<file path="src/rtl/imem_arbiter.sv">
// Two-requester (fetch, loader) arbiter for a single-ported instruction memory.
// One transaction in flight; round-robin on ties; read responses bounded by a timeout.
module imem_arbiter #(
   parameter int unsigned DATA_WIDTH     = 32,
   parameter int unsigned ADDR_WIDTH     = 32,
   parameter int unsigned TIMEOUT_CYCLES = 16
) (
   input  logic                  clk,
   input  logic                  rst,
   input  logic                  f_req_valid,
   output logic                  f_req_ready,
   input  logic [ADDR_WIDTH-1:0] f_req_addr,
   output logic                  f_rsp_valid,
   input  logic                  f_rsp_ready,
   output logic [DATA_WIDTH-1:0] f_rsp_data,
   output logic                  f_rsp_err,
   input  logic                  l_req_valid,
   output logic                  l_req_ready,
   input  logic [ADDR_WIDTH-1:0] l_req_addr,
   input  logic                  l_req_we,
   input  logic [DATA_WIDTH-1:0] l_req_wdata,
   output logic                  l_rsp_valid,
   input  logic                  l_rsp_ready,
   output logic [DATA_WIDTH-1:0] l_rsp_data,
   output logic                  l_rsp_err,
   output logic [ADDR_WIDTH-1:0] mem_addr,
   output logic                  mem_en,
   output logic                  mem_we,
   output logic [DATA_WIDTH-1:0] mem_wdata,
   input  logic [DATA_WIDTH-1:0] mem_rdata,
   input  logic                  mem_rvalid
);

   localparam int unsigned CNT_W = 8;

   typedef enum logic [1:0] {
      S_IDLE  = 2'd0,
      S_ISSUE = 2'd1,
      S_WAIT  = 2'd2,
      S_RESP  = 2'd3
   } state_t;

   state_t                r_state;
   logic                  r_last_l;
   logic                  r_owner_l;
   logic [CNT_W-1:0]      r_cnt;
   logic                  r_mem_en;
   logic                  r_mem_we;
   logic [ADDR_WIDTH-1:0] r_mem_addr;
   logic [DATA_WIDTH-1:0] r_mem_wdata;
   logic                  r_rsp_valid;
   logic [DATA_WIDTH-1:0] r_rsp_data;
   logic                  r_rsp_err;

   logic w_idle;
   logic w_grant_f;
   logic w_grant_l;
   logic w_accept;
   logic w_rsp_ready;
   logic w_timeout;

   // Ties go to whoever was not served last; r_last_l=1 means the loader was.
   assign w_idle      = rst & (r_state == S_IDLE);
   assign w_grant_f   = f_req_valid & (~l_req_valid | r_last_l);
   assign w_grant_l   = l_req_valid & (~f_req_valid | ~r_last_l);
   assign f_req_ready = w_idle & w_grant_f;
   assign l_req_ready = w_idle & w_grant_l;
   assign w_accept    = f_req_ready | l_req_ready;
   assign w_rsp_ready = r_owner_l ? l_rsp_ready : f_rsp_ready;
   assign w_timeout   = (r_cnt == CNT_W'(TIMEOUT_CYCLES - 1));

   assign mem_en    = r_mem_en;
   assign mem_we    = r_mem_we;
   assign mem_addr  = r_mem_addr;
   assign mem_wdata = r_mem_wdata;

   // One shared response register, steered to the owning requester.
   assign f_rsp_valid = r_rsp_valid & ~r_owner_l;
   assign f_rsp_data  = r_owner_l ? '0 : r_rsp_data;
   assign f_rsp_err   = r_rsp_err & ~r_owner_l;
   assign l_rsp_valid = r_rsp_valid & r_owner_l;
   assign l_rsp_data  = r_owner_l ? r_rsp_data : '0;
   assign l_rsp_err   = r_rsp_err & r_owner_l;

   always_ff @(posedge clk or negedge rst) begin
      if (!rst) begin
         r_state     <= S_IDLE;
         r_last_l    <= 1'b1;
         r_owner_l   <= 1'b0;
         r_cnt       <= '0;
         r_mem_en    <= 1'b0;
         r_mem_we    <= 1'b0;
         r_mem_addr  <= '0;
         r_mem_wdata <= '0;
         r_rsp_valid <= 1'b0;
         r_rsp_data  <= '0;
         r_rsp_err   <= 1'b0;
      end else begin
         case (r_state)
            S_IDLE: begin
               if (w_accept) begin
                  r_owner_l   <= l_req_ready;
                  r_mem_addr  <= l_req_ready ? l_req_addr : f_req_addr;
                  r_mem_we    <= l_req_ready & l_req_we;
                  r_mem_wdata <= l_req_ready ? l_req_wdata : '0;
                  r_mem_en    <= 1'b1;
                  r_state     <= S_ISSUE;
               end
            end
            S_ISSUE: begin
               r_mem_en <= 1'b0;
               r_mem_we <= 1'b0;
               r_cnt    <= '0;
               if (r_mem_we) begin
                  r_rsp_valid <= 1'b1;
                  r_rsp_data  <= '0;
                  r_rsp_err   <= 1'b0;
                  r_state     <= S_RESP;
               end else begin
                  r_state <= S_WAIT;
               end
            end
            S_WAIT: begin
               if (mem_rvalid) begin
                  r_rsp_valid <= 1'b1;
                  r_rsp_data  <= mem_rdata;
                  r_rsp_err   <= 1'b0;
                  r_state     <= S_RESP;
               end else if (w_timeout) begin
                  r_rsp_valid <= 1'b1;
                  r_rsp_data  <= '0;
                  r_rsp_err   <= 1'b1;
                  r_state     <= S_RESP;
               end else begin
                  r_cnt <= r_cnt + CNT_W'(1);
               end
            end
            S_RESP: begin
               if (w_rsp_ready) begin
                  r_rsp_valid <= 1'b0;
                  r_rsp_data  <= '0;
                  r_rsp_err   <= 1'b0;
                  r_last_l    <= r_owner_l;
                  r_cnt       <= '0;
                  r_state     <= S_IDLE;
               end
            end
            default: r_state <= S_IDLE;
         endcase
      end
   end

endmodule

</file>
<file path="config.mk">
export PLATFORM = asap7
export DESIGN_NAME = imem_arbiter
export DESIGN_NICKNAME = d
export VERILOG_FILES = /design/src/rtl/imem_arbiter.sv
export SDC_FILE = /design/constraint.sdc
export NUM_CORES = 1
export LEC_CHECK = 0
export ABC_AREA = 1
export BUFFER_PORTS_ARGS = -buffer_cell BUFx2_ASAP7_75t_R
export CAP_MARGIN = 5
export CORE_MARGIN = 0.75
export CORE_UTILIZATION = 35
export CORNER = BC
export CTS_BUF_LIST = BUFx2_ASAP7_75t_R BUFx4_ASAP7_75t_R BUFx8_ASAP7_75t_R
export DETAILED_ROUTE_END_ITERATION = 10
export GPL_TIMING_DRIVEN = 0
export PLACE_DENSITY = 0.67
export SLEW_MARGIN = 5
export SYNTH_ARGS = -nofsm -noshare
export SYNTH_HDL_FRONTEND = slang
export SYNTH_SLANG_ARGS = --single-unit
</file>
<file path="constraint.sdc">
# times in ps, capacitances in fF
create_clock -name clk -period 210 [get_ports clk]
set_input_delay 21 -clock clk [delete_from_list [all_inputs] [get_ports clk]]
set_output_delay 21 -clock clk [all_outputs]
set_load 2 [all_outputs]
</file>
---- Word level (Yosys, flattened, before mapping) ----
Cells that the tools add are included.
cells by class
  add/subtract/negate cells ............... 1
  eq/ne operators ......................... 10
  muxes and demuxes ....................... 32
  bitwise gates (word level) .............. 17
  reductions and logical operators ........ 9
operators with widths
  operator               number
  $mux W32               8
  $pmux W32 S3           1
  $mux W8                3
  $pmux W8 S3            1
  $and A1 B1 Y1          10
  $mux W1                10
  $ne A2 B2 Y1 const B   5
  $add A8 B1 Y8 const B  1
  $eq A8 B4 Y1 const B   1
  $mux W2                4
  $pmux W2 S4            1
  $reduce_and A4 Y1      2
  $pmux W1 S3            2
  $reduce_and A2 Y1      3
  $eq A2 B2 Y1 const B   2
  $not A1 Y1             4
  $pmux W1 S2            2
  $ne A3 B3 Y1 const B   1
  $or A1 B1 Y1           3
  $reduce_and A3 Y1      1
  $reduce_bool A3 Y1     1
  $eq A2 B1 Y1 const B   1
  $logic_not A2 Y1       1
  $reduce_bool A2 Y1     1
word-level totals
  flip-flop bits (word level) ............. 112
  input port bits ......................... 136
  output and inout bits ................... 136
  logic and storage cells ................. 80

---- Logic depth before layout (Yosys ltp) ----
Gate-level depths: netlist (run 1).
  word-level depth ........................ 7
  mapped depth ............................ 9
  mapped depth without buffers ............ 7

---- Worst setup path after synthesis (run 1) ----
No wires, ideal clock.
  path type ............................... register to register
  start point ............................. register r_cnt[0]
  end point ............................... register r_rsp_data[10]
  library setup time ...................... 15.4 ps
  arrival time ............................ 171.7 ps
  required time ........................... 194.6 ps
  slack ................................... 22.9 ps
  cell stages (with the launch flop) ...... 8
  buffers on the path ..................... 1
  clock period less this slack ............ 187.1 ps
  cell sequence ........................... DFFASRHQNx1 NOR2x2 NAND2x2 OAI21x1 NAND3x2 INVx5 BUFx12f OAI21x1
on the way
  longest elaborated chain between the ends .. 3
RTL lines
  item                                RTL line  text
  from (decl)                         46        logic [CNT_W-1:0] r_cnt;
  from (signal assigned)              135       r_cnt <= r_cnt + CNT_W'(1);
  $eq A8 B4 Y1                        70        assign w_timeout = (r_cnt == CNT_W'(TIMEOUT_CYCLES - 1));
  $ne A3 B3 Y1 (no source line)       n/a
  $reduce_and A4 Y1 (no source line)  n/a
  to (signal assigned)                126       r_rsp_data <= mem_rdata;
  to (decl)                           52        logic [DATA_WIDTH-1:0] r_rsp_data;
No other way between the ends.
A chain may end at the register's enable or synchronous reset.

---- Worst setup path in the final report (run 1) ----
  start point ............................. register r_state[1]
  end point ............................... register r_mem_addr[25] (netlist: mem_addr[25])
on the way
  longest elaborated chain between the ends .. 5
  elaborated cells on any way between the ends .. 7
  classes of those cells .................. mux: 1; bitwise: 4; reduce/logical: 2
RTL lines
  item                                RTL line  text
  from (decl)                         43        state_t r_state;
  from (signal assigned)              87        r_state <= S_IDLE;
  from (signal assigned)              107       r_state <= S_ISSUE;
  from (signal assigned)              118       r_state <= S_RESP;
  $logic_not A2 Y1 *                  63, 99
  $and A1 B1 Y1                       63        assign w_idle = rst & (r_state == S_IDLE);
  $and A1 B1 Y1 (on tied branches)    66, 67
  $or A1 B1 Y1                        68        assign w_accept = f_req_ready | l_req_ready;
  $reduce_and A2 Y1 (no source line)  n/a
  to (signal assigned)                103       r_mem_addr <= l_req_ready ? l_req_addr : f_req_addr;
  to (decl)                           49        logic [ADDR_WIDTH-1:0] r_mem_addr;
Mark *: on every way between the ends. The rest lies on a longest branch, timed or not.

==> results of run 1 <==
==> per-stage QoR <==
stage               worst slack, ps  utilization  cells
floorplan                     22.88            -    694
global placement             -143.9       0.4681   1081
detailed placement            6.760       0.4708   1083
CTS                         -0.9554       0.5493   1327
global route                 0.2920       0.5771   1414
finish                        6.065       0.5771   1414
==> worst max-delay path by stage <==
stage | startpoint | end | slack, ps | cells past startpoint
2_1_floorplan | r_cnt[0] | r_rsp_data[10] | 23 | 7
3_3_place_gp | rst | f_req_ready | -144 | 5
3_5_place_dp | rst | f_req_ready | 7 | 6
4_1_cts | r_owner_l | f_rsp_data[16] | -1 | 5
5_1_grt | r_owner_l | l_rsp_data[10] | 0.3 | 4
6_report | r_state[1] | mem_addr[25] | 6 | 9
==> final cells by class <==
class | instances | share of cell area
inverters | 91 | 0.02926
repair buffers | 591 | 0.3085
flip-flops and latches | 112 | 0.2969
plain buffers | 34 | 0.02885
clock inverters | 7 | 0.01132
tie cells | 112 | 0.03426
multi-input cells | 342 | 0.2608
clock buffers | 9 | 0.006423
well taps | 116 | 0.02365
==> state kept, by name, summed over array words and instances (netlist names) <==
name         count
r_rsp_valid      1
r_state          2
mem_wdata       32
r_rsp_err        1
r_cnt            8
mem_en           1
r_owner_l        1
mem_addr        32
r_last_l         1
r_rsp_data      32
mem_we           1
==> worst max-delay path: cells and delay by family (launching register included) <==
family | cells | cell delay, ps
flops | 1 | 49
simple gates | 2 | 32
buf+inv | 5 | 87
compound gates | 2 | 22
==> synth_stat cells, types with 3 or more instances <==
master | instances | area (sq um)
BUFx6f_ASAP7_75t_R | 9 | 1.312
BUFx12f_ASAP7_75t_R | 3 | 0.7873
INVx1_ASAP7_75t_R | 84 | 3.674
INVx2_ASAP7_75t_R | 5 | 0.2916
AOI21x1_ASAP7_75t_R | 38 | 4.432
NOR2x2_ASAP7_75t_R | 4 | 0.5832
XOR2x2_ASAP7_75t_R | 3 | 0.4811
AO22x1_ASAP7_75t_R | 32 | 4.199
OA21x2_ASAP7_75t_R | 3 | 0.3062
NAND2x2_ASAP7_75t_R | 6 | 0.8748
NOR2x1_ASAP7_75t_R | 112 | 9.798
OAI22x1_ASAP7_75t_R | 32 | 4.666
DFFASRHQNx1_ASAP7_75t_R | 112 | 42.46
BUFx3_ASAP7_75t_R | 4 | 0.3499
BUFx2_ASAP7_75t_R | 18 | 1.312
BUFx4f_ASAP7_75t_R | 3 | 0.3499
NAND2x1_ASAP7_75t_R | 45 | 3.937
AO21x1_ASAP7_75t_R | 8 | 0.6998
OAI21x1_ASAP7_75t_R | 46 | 5.365
==> metal layers <==
layer / GRT usage / share of wire / wire (microns)
M2: 0.1956 / 0.34 / 831
M3: 0.1931 / 0.51 / 1268
M4: 0.02473 / 0.083 / 204
M5: 0.03644 / 0.065 / 159
M6: 0 / 0 / 0
M7: 0 / 0 / 0
==> power breakdown <==
| group | switching, mW | internal [mW] | total (mW) | leakage (nW) |
|---|---|---|---|---|
| combinational | 1.26 | 1.13 | 2.38 | 57.7 |
| sequential | 0.330 | 1.28 | 1.61 | 12.5 |
| clock | 0.316 | 0.138 | 0.455 | 1.36 |
| total | 1.90 | 2.54 | 4.45 | 71.6 |
==> what timing repair did <==
action / CTS / global route
hold buffers: 222 / 71
gates cloned: 0 / 1
gates resized for setup: 11 / 15
setup buffers: 8 / 16
pin swaps: 1 / 1
endpoints found under the hold margin: 209 / 42
setup endpoints to repair: 32 / 142
==> cell families after synthesis <==
group	Yosys count	synth area share
AND/OR/NAND/NOR	179	0.1925
other	1	0.0004971
XOR/XNOR	3	0.005468
flip-flops	112	0.4825
AO/OA/AOI/OAI	160	0.2252
buffers and inverters	128	0.09379
==> results.env, run 1 <==
NETLIST_AREA_SQ_UM=87.99
FIN_TNS_SETUP_PS=0
MAX_CAP_VIOL_COUNT=0
TIMING_WORST_SLEW_PIN_VALUE_PS=82.15
SYNTHTOLAYOUTAREAGROWTH_PCT=62.52
DP_HPWL_MICRONS=1650
N_FILL_CELL=1298
DR.FIRST_ITER.DRC_COUNT=129
WORST_PATH_LARGEST_CELL_DELAY_PS=49
REG2REG_TO='mem_addr[25]'
REGTOREGSTARTPOINT='r_state[1]'
AVGVIACOUNTPERCELL=5.772
WORSTSKEWPAIRLATENCY_PS=52
SYNTH_SEQ_CELLS=112
FP.DIEAREA_SQ_UM=301.2
WORST_SLEW_MARGIN_REL=0.7433
DRTPASS1ITERATIONS=3
POST_ROUTE_CELLS_DRIVE_ABOVE_1_SHARE=0.5169
FINAL_PERIOD_MINUS_WORST_SETUP_SLACK_PS=203.9
FINAL_HOLD_VIO_COUNT=0
CRIT_ARRIVAL_PS=245
SYNTH.LIB_CELLS_USED.DISTINCT=31
ROW_COUNT=58
NUM_VIAS=8162
ASYNC_RESET_FF_FRAC=1.000
VDD_DROP_MAX_mV=11.57
YOSYSSEQAREASHARE=0.4825
CELL_WITH_THE_BIGGEST_INDIVIDUAL_DELAY_ON_THE_CRITICAL_PATH='DFFASRHQNx1_ASAP7_75t_R'
SETUP_VIOL_COUNT_FINAL=0
MULTI_INPUT_COMB_AREA_SQ_UM=37.30
POWER.LEAKAGE_nW=71.58
GRT.OVERFLOW.TOTAL=0
FINALCLOCKSKEW_PS=4.353
FINAL_COMMON_CELL='BUFx2_ASAP7_75t_R'
CRIT_PATH_CELL_TRACE='AND2x4, NAND2x2, BUFx6f, BUFx3, AOI21x1, BUFx6f, BUFx3, OAI22x1, BUFx2'
GRT_SETUP_UNREPAIRED='false'
DRT_WL_TOTAL_MICRONS=2464
CLOCK_ROOT_BUFFER='BUFx4_ASAP7_75t_R'
POST_SYNTH_INST_COUNT=583
IOS=272
FINALHOLDWORSTSLACK_PS=0.8695
WORST_SETUP_HOLD_PATH_CLK_SLEW_PS=26
GRT_PASS1_VIAS=7625
FINAL_AREA_SQ_UM=143.0
POWER.TOTAL_mW=4.446
FINAL_MIN_PERIOD_OVER_CLOCK_PERIOD=0.9711
WORSTSETUPSTARTPOINTTYPE='register'
CTS_BUFFER_DEPTH=2
GLOBAL_ROUTE.USAGE.TOTAL=0.09193
DETAIL_ROUTE.WL_PER_CELL_MICRONS=1.743
TIMING_WORST_SETUP_PATH_TYPE='register to register'
WORST_REG_TO_REG_SETUP_SLACK_PS=6
WORST_MIN_DELAY_PATH_CLASS='input pin to async pin'
CP_MAX_FO=10
WORST_SETUP_EP_TYPE='register'
STATUS='complete, no violations'
SYN_AREA_PER_CELL_SQ_UM=0.1509
HTREEDEPTH=3
COREAREA_SQ_UM=247.8
SYNTH_TOP_FLOP_CELL='DFFASRHQNx1_ASAP7_75t_R'
POST_DP_CELL_AREA_SQ_UM=116.6
CLOCK_SINKS=112
MAXSLEWVIOLCOUNT=0
REG2REG_DEPTH=9
STARTING_UTILIZATION_OF_THE_CORE_AREA=0.3551
NNETSFINAL=1429
GRT_PASS1_WL_MICRONS=3594
MAXIMUM_NUMBER_OF_PINS_ON_ONE_NET_BEFORE_GLOBAL_ROUTE_REPAIR=54
MAX_CLOCK_FREQ_MHz=4904
GPL.FINAL_WEIGHTED_CONGESTION=0.5555
FINAL_ANTENNA_NET_COUNT=0
MOSTFREQUENTLAYOUTCELLS='BUFx2_ASAP7_75t_R (571), DFFASRHQNx1_ASAP7_75t_R (112), TIEHIx1_ASAP7_75t_R (112)'
FP.DIEW_MICRONS=17.36
DIE_H_MICRONS=17.36
DRC=0
CTS_TREE='done'
POWERDENSITY_mW_PER_MM2=31090
ANT_DIODES=0
AREA.SEQUENTIAL_SQ_UM=42.46
SYNTH.YOSYS.WARNINGS=1
CRITICAL_PATH_REQUIRED_PS=251
BUFFER_PORTS.INSERTED=271
CTS_BUFFERS=9
Power figures use the tool's default switching activity.
==> run 2, diff against run 1 <==
--- a/config.mk
+++ b/config.mk
@@ -6,7 +6,7 @@
 export NUM_CORES = 1
 export LEC_CHECK = 0
 export ABC_AREA = 1
-export BUFFER_PORTS_ARGS = -buffer_cell BUFx2_ASAP7_75t_R
+export BUFFER_PORTS_ARGS = -buffer_cell BUFx3_ASAP7_75t_R
 export CAP_MARGIN = 5
 export CORE_MARGIN = 0.75
 export CORE_UTILIZATION = 35
==> run 2 against run 1 <==
Register-to-register slack about the same. Clock skew decreased by 0.22 ps. Sequential share of layout area decreased by 0.94 points. Die area unchanged. First-iteration DRC count decreased by 6.2%. Final area increased by 3.3%. Cell count increased by 1.1%. Largest power group unchanged. Critical endpoint is now mem_addr[2]. Global-route usage increased by 0.14 points.
==> results.env, run 2 (synthesized netlist as in run 1, its figures left out) <==
ANT_DIODES=0  # unchanged
WORST_PATH_LARGEST_CELL_DELAY_PS=45  # -3 ps
FINALNONFILLERCELLS=1429  # +1.1%
NUM_VIAS=8220  # +0.71%
DIE_H_MICRONS=17.36  # unchanged
HTREEDEPTH=3  # unchanged
CRIT_ARRIVAL_PS=244  # about the same
TIMING_WORST_SLEW_PIN_VALUE_PS=117.0  # +34.83 ps
CTS_TREE='done'
NNETSFINAL=1444  # +1.0%
FINAL_HOLD_VIO_COUNT=0  # unchanged
CELL_WITH_THE_BIGGEST_INDIVIDUAL_DELAY_ON_THE_CRITICAL_PATH='DFFASRHQNx1_ASAP7_75t_R'
WORST_SETUP_HOLD_PATH_CLK_SLEW_PS=27  # about the same
WORSTSETUPSTARTPOINTTYPE='register'
N_FILL_CELL=1261  # -2.9%
MULTI_INPUT_COMB_AREA_SQ_UM=37.30  # unchanged
DRT_WL_TOTAL_MICRONS=2470  # +0.24%
WORSTSKEWPAIRLATENCY_PS=52  # about the same
CTS_BUFFER_DEPTH=2  # unchanged
FP.DIEAREA_SQ_UM=301.2  # unchanged
GRT.OVERFLOW.TOTAL=0  # unchanged
POST_ROUTE_CELLS_DRIVE_ABOVE_1_SHARE=0.5225  # +0.005518
AVGVIACOUNTPERCELL=5.752  # -0.35%
GLOBAL_ROUTE.USAGE.TOTAL=0.09331  # +0.001377
FINAL_ANTENNA_NET_COUNT=0  # unchanged
SYNTHTOLAYOUTAREAGROWTH_PCT=67.82
CLOCK_ROOT_BUFFER='BUFx4_ASAP7_75t_R'
ROW_COUNT=58  # unchanged
CLOCK_SINKS=112  # unchanged
VDD_DROP_MAX_mV=10.25  # -11%
WORST_SETUP_EP_TYPE='register'
AREA.SEQUENTIAL_SQ_UM=42.46  # unchanged
MAX_CLOCK_FREQ_MHz=4897  # -0.13%
FINAL_COMMON_CELL='BUFx2_ASAP7_75t_R'
CRITICAL_PATH_BUF_INV_COUNT=5  # unchanged
MAXSLEWVIOLCOUNT=0  # unchanged
FINAL_MIN_PERIOD_OVER_CLOCK_PERIOD=0.9724  # +0.001230
FINALHOLDWORSTSLACK_PS=2.737  # +1.867 ps
GPL.FINAL_WEIGHTED_CONGESTION=0.5619  # +1.2%
POST_DP_CELL_AREA_SQ_UM=120.6  # +3.4%
POWERDENSITY_mW_PER_MM2=31470  # +1.2%
STARTING_UTILIZATION_OF_THE_CORE_AREA=0.3551  # unchanged
CRITICAL_PATH_REQUIRED_PS=249  # about the same
WORST_SLEW_MARGIN_REL=0.6344  # -0.1088
DRTPASS1ITERATIONS=4  # +1
FINAL_AREA_SQ_UM=147.7  # +3.3%
DETAIL_ROUTE.WL_PER_CELL_MICRONS=1.728  # -0.81%
COREAREA_SQ_UM=247.8  # unchanged
POWER.TOTAL_mW=4.647  # +4.5%
PATH_DELAY_FAMILY='buffers and inverters'
MAX_CAP_VIOL_COUNT=0  # unchanged
MAXIMUM_NUMBER_OF_PINS_ON_ONE_NET_BEFORE_GLOBAL_ROUTE_REPAIR=50  # -7.4%
MOSTFREQUENTLAYOUTCELLS='BUFx2_ASAP7_75t_R (327), BUFx3_ASAP7_75t_R (291), DFFASRHQNx1_ASAP7_75t_R (112), TIEHIx1_ASAP7_75t_R (112), NOR2x1_ASAP7_75t_R (111)'
CP_MAX_FO=10  # unchanged
FINALCLOCKSKEW_PS=4.131  # -0.2217 ps
DR.FIRST_ITER.DRC_COUNT=121  # -6.2%
NUMBER_OF_PLACED_CELLS_COUNTING_WELL_TAPS=1083  # unchanged
WORST_MIN_DELAY_PATH_CLASS='input pin to register'
GRT_PASS1_WL_MICRONS=3657  # +1.8%
FIN_TNS_SETUP_PS=0  # unchanged
SETUP_VIOL_COUNT_FINAL=0  # unchanged
STATUS='complete, no violations'
FP.DIEW_MICRONS=17.36  # unchanged
FINAL_PERIOD_MINUS_WORST_SETUP_SLACK_PS=204.2  # +0.2583 ps
CRIT_PATH_CELL_TRACE='BUFx6f, AND2x4, NAND2x2, NOR2x2, BUFx3, INVx2, BUFx4f, NOR2x1, OAI22x1, BUFx2'
DP_HPWL_MICRONS=1678  # +1.7%
DRC=0  # unchanged
BUFFER_PORTS.INSERTED=271  # unchanged
TIMING_WORST_SETUP_PATH_TYPE='register to register'
IOS=272  # unchanged
GRT_SETUP_UNREPAIRED='true'
GRT_PASS1_VIAS=7748  # +1.6%
CTS_BUFFERS=9  # unchanged
POWER.LEAKAGE_nW=78.77  # +10%
-- run 2: cell count changes in the layout (fill, tap and decap cells not counted) --
cell                      previous run  this run
CKINVDCx8_ASAP7_75t_R                0         2
INVx2_ASAP7_75t_R                    6         5
INVx4_ASAP7_75t_R                    2         1
BUFx3_ASAP7_75t_R                   31       291
CKINVDCx5p33_ASAP7_75t_R             1         0
BUFx4f_ASAP7_75t_R                   5         3
CKINVDCx6p67_ASAP7_75t_R             2         1
INVx6_ASAP7_75t_R                    0         1
BUFx6f_ASAP7_75t_R                  13        14
INVx5_ASAP7_75t_R                    2         4
BUFx2_ASAP7_75t_R                  571       327
CKINVDCx10_ASAP7_75t_R               1         0
-- run 2: report_power, final --
group / internal [mW] / total [mW] / switching, mW
Combinational: 1.30 / 2.58 / 1.28
Sequential: 1.28 / 1.60 / 0.326
Clock: 0.139 / 0.457 / 0.317
Total: 2.72 / 4.65 / 1.92
-- run 2: routing by layer --
metal  wire, microns  vias up  global-route usage
M3              1271      512              0.1891
M6                 0        0                   0
M1                 -     3197                   -
M7                 0        -                   0
M4               215      204             0.02759
M5               169        2             0.04170
M2               813     4305              0.2003
-- run 2: tightest hold or removal path, cell delays in order --
cell	delay, ps
BUFx2_ASAP7_75t_R	11
BUFx3_ASAP7_75t_R	11
BUFx2_ASAP7_75t_R	12
NAND2x1_ASAP7_75t_R	9
OAI21x1_ASAP7_75t_R	6
-- run 2: final cells by class --
type,instances,share of cell area
clock buffers,9,0.006220
multi-input cells,342,0.2526
flip-flops and latches,112,0.2875
well taps,116,0.02291
tie cells,112,0.03318
inverters,91,0.02853
repair buffers,605,0.3312
plain buffers,35,0.02853
clock inverters,7,0.009380
-- run 2: metrics by stage --
step / setup WS [ps] / util
2_1_floorplan: 22.88 / -
3_5_place_dp: -5.782 / 0.4866
5_1_grt: -0.1973 / 0.5960
6_report: 5.806 / 0.5960
4_1_cts: 0.7453 / 0.5638
3_3_place_gp: -77.55 / 0.4841
-- run 2: repair_timing --
action / 4_1_cts / 5_1_grt
pin swaps: 1 / 0
hold buffers: 222 / 96
endpoints found under the setup margin: 32 / 95
cloned: 0 / 0
gates resized for setup: 10 / 16
setup buffers: 7 / 7
endpoints found under the hold margin: 130 / 51
-- run 2: path summary, 6_finish.rpt --
check,startpoint,end,slack [ps],cells after the start
max reg2reg,r_state[1],mem_addr[2],6,10
min reg2reg,mem_en,mem_en,39,1
max,r_state[1],mem_addr[2],6,10
max in group asynchronous,rst,mem_addr[27],141,6
min,mem_rdata[13],r_rsp_data[13],3,5
min in group asynchronous,rst,r_rsp_data[6],10,5
==> run 3, diff against run 2 <==
--- a/config.mk
+++ b/config.mk
@@ -9,12 +9,13 @@
 export BUFFER_PORTS_ARGS = -buffer_cell BUFx3_ASAP7_75t_R
 export CAP_MARGIN = 5
 export CORE_MARGIN = 0.75
-export CORE_UTILIZATION = 35
+export CORE_UTILIZATION = 47
 export CORNER = BC
 export CTS_BUF_LIST = BUFx2_ASAP7_75t_R BUFx4_ASAP7_75t_R BUFx8_ASAP7_75t_R
 export DETAILED_ROUTE_END_ITERATION = 10
 export GPL_TIMING_DRIVEN = 0
-export PLACE_DENSITY = 0.67
+export PLACE_DENSITY = 0.84
+export SETUP_SLACK_MARGIN = 30.0
 export SLEW_MARGIN = 5
 export SYNTH_ARGS = -nofsm -noshare
 export SYNTH_HDL_FRONTEND = slang
==> run 3 against run 2 <==
The flow now finishes with violations (negative hold slack). Wire length rose by 26%. Utilization rose by 27 points. Cell count fell by 0.49%. Critical path depth fell by 3. Count of clock-buffer cells in the layout rose by 2. Die area fell by 23%. Fmax fell by 2.7%. Via count rose by 10%. Sequential power rose by 8%. Combinational power rose by 32%. Register-to-register slack got worse by 4 ps. Non-clock buffer count rose by 7. Largest cell class unchanged.
==> results.env, run 3 (synthesized netlist as in run 1, its figures left out) <==
STATUS='complete, but fails checks'
FAILED_CHECKS='negative hold slack'
FINAL_MIN_PERIOD_OVER_CLOCK_PERIOD=0.9989  # +0.02657
FIN_TNS_SETUP_PS=0  # unchanged
CTS_BUFFERS=9  # unchanged
TIMING_WORST_SLEW_PIN_VALUE_PS=127.0  # +10.06 ps
CP_MAX_FO=3  # -7
BUFFER_PORTS.INSERTED=271  # unchanged
FINAL_HOLD_VIO_COUNT=1  # +1
WL_M2_MICRONS=850  # +4.6%
POWERDENSITY_mW_PER_MM2=34860  # +11%
MAXIMUM_NUMBER_OF_PINS_ON_ONE_NET_BEFORE_GLOBAL_ROUTE_REPAIR=53  # +6.0%
MAX_CAP_VIOL_COUNT=0  # unchanged
DP_HPWL_MICRONS=1581  # -5.8%
DETAIL_ROUTE.WL_PER_CELL_MICRONS=2.188  # +27%
COREAREA_SQ_UM=184.4  # -26%
DRTPASS1ITERATIONS=4  # unchanged
CRITICAL_PATH.MOST_COMMON_CELL='BUFx6f_ASAP7_75t_R'
CRITICAL_PATH_BUF_INV_COUNT=4  # -1
DRC=0  # unchanged
GRT_PASS1_VIAS=8293  # +7.0%
FINALCLOCKSKEW_PS=3.898  # -0.2331 ps
GLOBAL_ROUTE.USAGE.TOTAL=0.1421  # +0.04875
CLOCK_ROOT_BUFFER='BUFx4_ASAP7_75t_R'
WORST_SLEW_MARGIN_REL=0.6030  # -0.03143
FP.DIEW_MICRONS=15.18  # -13%
FINALHOLDWORSTSLACK_PS=-0.05366  # -2.791 ps
CLOCK_SINKS=112  # unchanged
MAXSLEWVIOLCOUNT=0  # unchanged
POWER.TOTAL_mW=5.552  # +19%
GRT_SETUP_UNREPAIRED='true'
REG2REG_DEPTH=10  # unchanged
ANT_DIODES=0  # unchanged
POWER.LEAKAGE_nW=94.18  # +20%
MOSTFREQUENTLAYOUTCELLS='BUFx3_ASAP7_75t_R (300), BUFx2_ASAP7_75t_R (273), DFFASRHQNx1_ASAP7_75t_R (112), TIEHIx1_ASAP7_75t_R (112), INVx1_ASAP7_75t_R (82)'
DIE_H_MICRONS=15.18  # -13%
SETUP.WORST_PATH.START='r_state[1]'
GPL.FINAL_WEIGHTED_CONGESTION=0.5727  # +1.9%
CRIT_PATH_CELL_TRACE='BUFx6f, AND2x4, NAND2x2, NOR2x2, BUFx6f, BUFx12f, BUFx6f'
SETUP_VIOL_COUNT_FINAL=0  # unchanged
MAX_CLOCK_FREQ_MHz=4767  # -2.7%
IOS=272  # unchanged
FP.DIEAREA_SQ_UM=230.5  # -23%
WORST_MIN_DELAY_PATH_CLASS='input pin to async pin'
CELL_WITH_THE_BIGGEST_INDIVIDUAL_DELAY_ON_THE_CRITICAL_PATH='DFFASRHQNx1_ASAP7_75t_R'
NNETSFINAL=1453  # +0.62%
CTS_TREE='done'
DRT_WL_TOTAL_MICRONS=3112  # +26%
WORSTSETUPSTARTPOINTTYPE='register'
VDD_DROP_MAX_mV=11.60  # +13%
CTS_BUFFER_DEPTH=2  # unchanged
WORST_SETUP_HOLD_PATH_CLK_SLEW_PS=24  # -3 ps
WORSTSKEWPAIRLATENCY_PS=51  # about the same
WORST_PATH_LARGEST_CELL_DELAY_PS=45  # about the same
CRIT_ARRIVAL_PS=189  # -55 ps
TIMING_WORST_SETUP_PATH_TYPE='register to output pin'
DR.FIRST_ITER.DRC_COUNT=112  # -7.4%
GRT.OVERFLOW.TOTAL=0  # unchanged
POST_ROUTE_CELLS_DRIVE_ABOVE_1_SHARE=0.6112  # +0.08873
CRITICAL_PATH_REQUIRED_PS=189  # -60 ps
FINAL_COMMON_CELL='BUFx3_ASAP7_75t_R'
WORST_SETUP_EP_TYPE='output pin'
PATH_DEPTH=7  # -3
FINAL_PERIOD_MINUS_WORST_SETUP_SLACK_PS=209.8  # +5.579 ps
HTREEDEPTH=3  # unchanged
NUM_VIAS=9043  # +10%
REGTOREGSTARTPOINT='r_state[1]'
STARTING_UTILIZATION_OF_THE_CORE_AREA=0.4771  # +0.1220
GRT_PASS1_WL_MICRONS=4135  # +13%
SYNTHTOLAYOUTAREAGROWTH_PCT=81.01
M4_WIRELENGTH_MICRONS=355  # +65%
FINAL_ANTENNA_NET_COUNT=0  # unchanged
WL_M3_MICRONS=1703  # +34%
AVGVIACOUNTPERCELL=6.359  # +11%
PATH_DELAY_FAMILY='buffers and inverters'
ROW_COUNT=50  # -14%
==> run 3: cell count changes in the layout (fill, tap and decap cells not counted), moves of 7 or more <==
cell / before / now
NAND2x1_ASAP7_75t_R: 45 / 38
BUFx2_ASAP7_75t_R: 327 / 273
AO22x2_ASAP7_75t_R: 0 / 32
BUFx3_ASAP7_75t_R: 291 / 300
NOR2x2_ASAP7_75t_R: 5 / 77
BUFx12f_ASAP7_75t_R: 3 / 23
NOR2x1_ASAP7_75t_R: 111 / 39
AO22x1_ASAP7_75t_R: 32 / 0
NAND2x2_ASAP7_75t_R: 6 / 13
BUFx6f_ASAP7_75t_R: 14 / 51
==> run 3: what timing repair did <==
action / in CTS / in global routing
hold buffers: 226 / 37
endpoints found under the setup margin: 166 / 176
gates resized for setup: 176 / 91
pin swaps: 14 / 11
cloned: 13 / 6
setup buffers: 24 / 33
hold endpoints to repair: 125 / 51
==> run 3: cell type report <==
type | count | area (sq um)
multi-input cells | 342 | 42.50
clock buffers | 11 | 1.064
plain buffers | 37 | 6.459
flip-flops and latches | 112 | 42.46
fillers | 592 | 25.17
repair inverters | 2 | 0.2041
tie cells | 112 | 4.899
well taps | 100 | 2.916
clock inverters | 5 | 0.7144
repair buffers | 610 | 53.65
inverters | 91 | 4.403
==> run 3: path summary, 6_finish.rpt <==
check / to / slack, ps
max reg2reg: r_rsp_data[30] / 2
max: l_req_ready / 0.2
min reg2reg: mem_en / 40
min in group clk: mem_addr[13] / 3
max in group asynchronous: mem_wdata[5] / 154
min: r_rsp_data[7] / -0.05
==> run 3: report_power, final <==
| part | internal (mW) | leakage (nW) | switching [mW] |
|---|---|---|---|
| logic | 1.81 | 80.5 | 1.59 |
| clock network | 0.135 | 1.16 | 0.291 |
| registers | 1.28 | 12.5 | 0.447 |
==> run 3: through the flow <==
| stage | hold WS, ps | instances | cell area (sq um) | setup slack [ps] | utilization |
|---|---|---|---|---|---|
| after floorplan | -4.792 | 694 | 92.89 | 24.20 | - |
| after global placement | 34.37 | 1065 | 119.5 | -74.81 | 0.6480 |
| after detailed placement | 27.65 | 1067 | 120.2 | -1.414 | 0.6515 |
| after CTS | -21.70 | 1346 | 150.1 | -2.815 | 0.8138 |
| after global routing | 0.6285 | 1422 | 159.3 | -7.003 | 0.8636 |
| final | -0.05366 | 1422 | 159.3 | 0.2269 | 0.8636 |
==> run 3: worst reg2reg max path, delay by kind of cell (launching register included) <==
| kind | cells | stage delay (ps) |
|---|---|---|
| flops | 1 | 45 |
| compound gates | 2 | 26 |
| simple gates | 2 | 39 |
| buf+inv | 6 | 84 |
==> run 3: layer usage <==
metal  part of all wire  track usage
M5                0.065      0.06029
M3                 0.55       0.3156
M4                 0.11      0.03759
M6                    0            0
M2                 0.27       0.2777
M7                    0            0
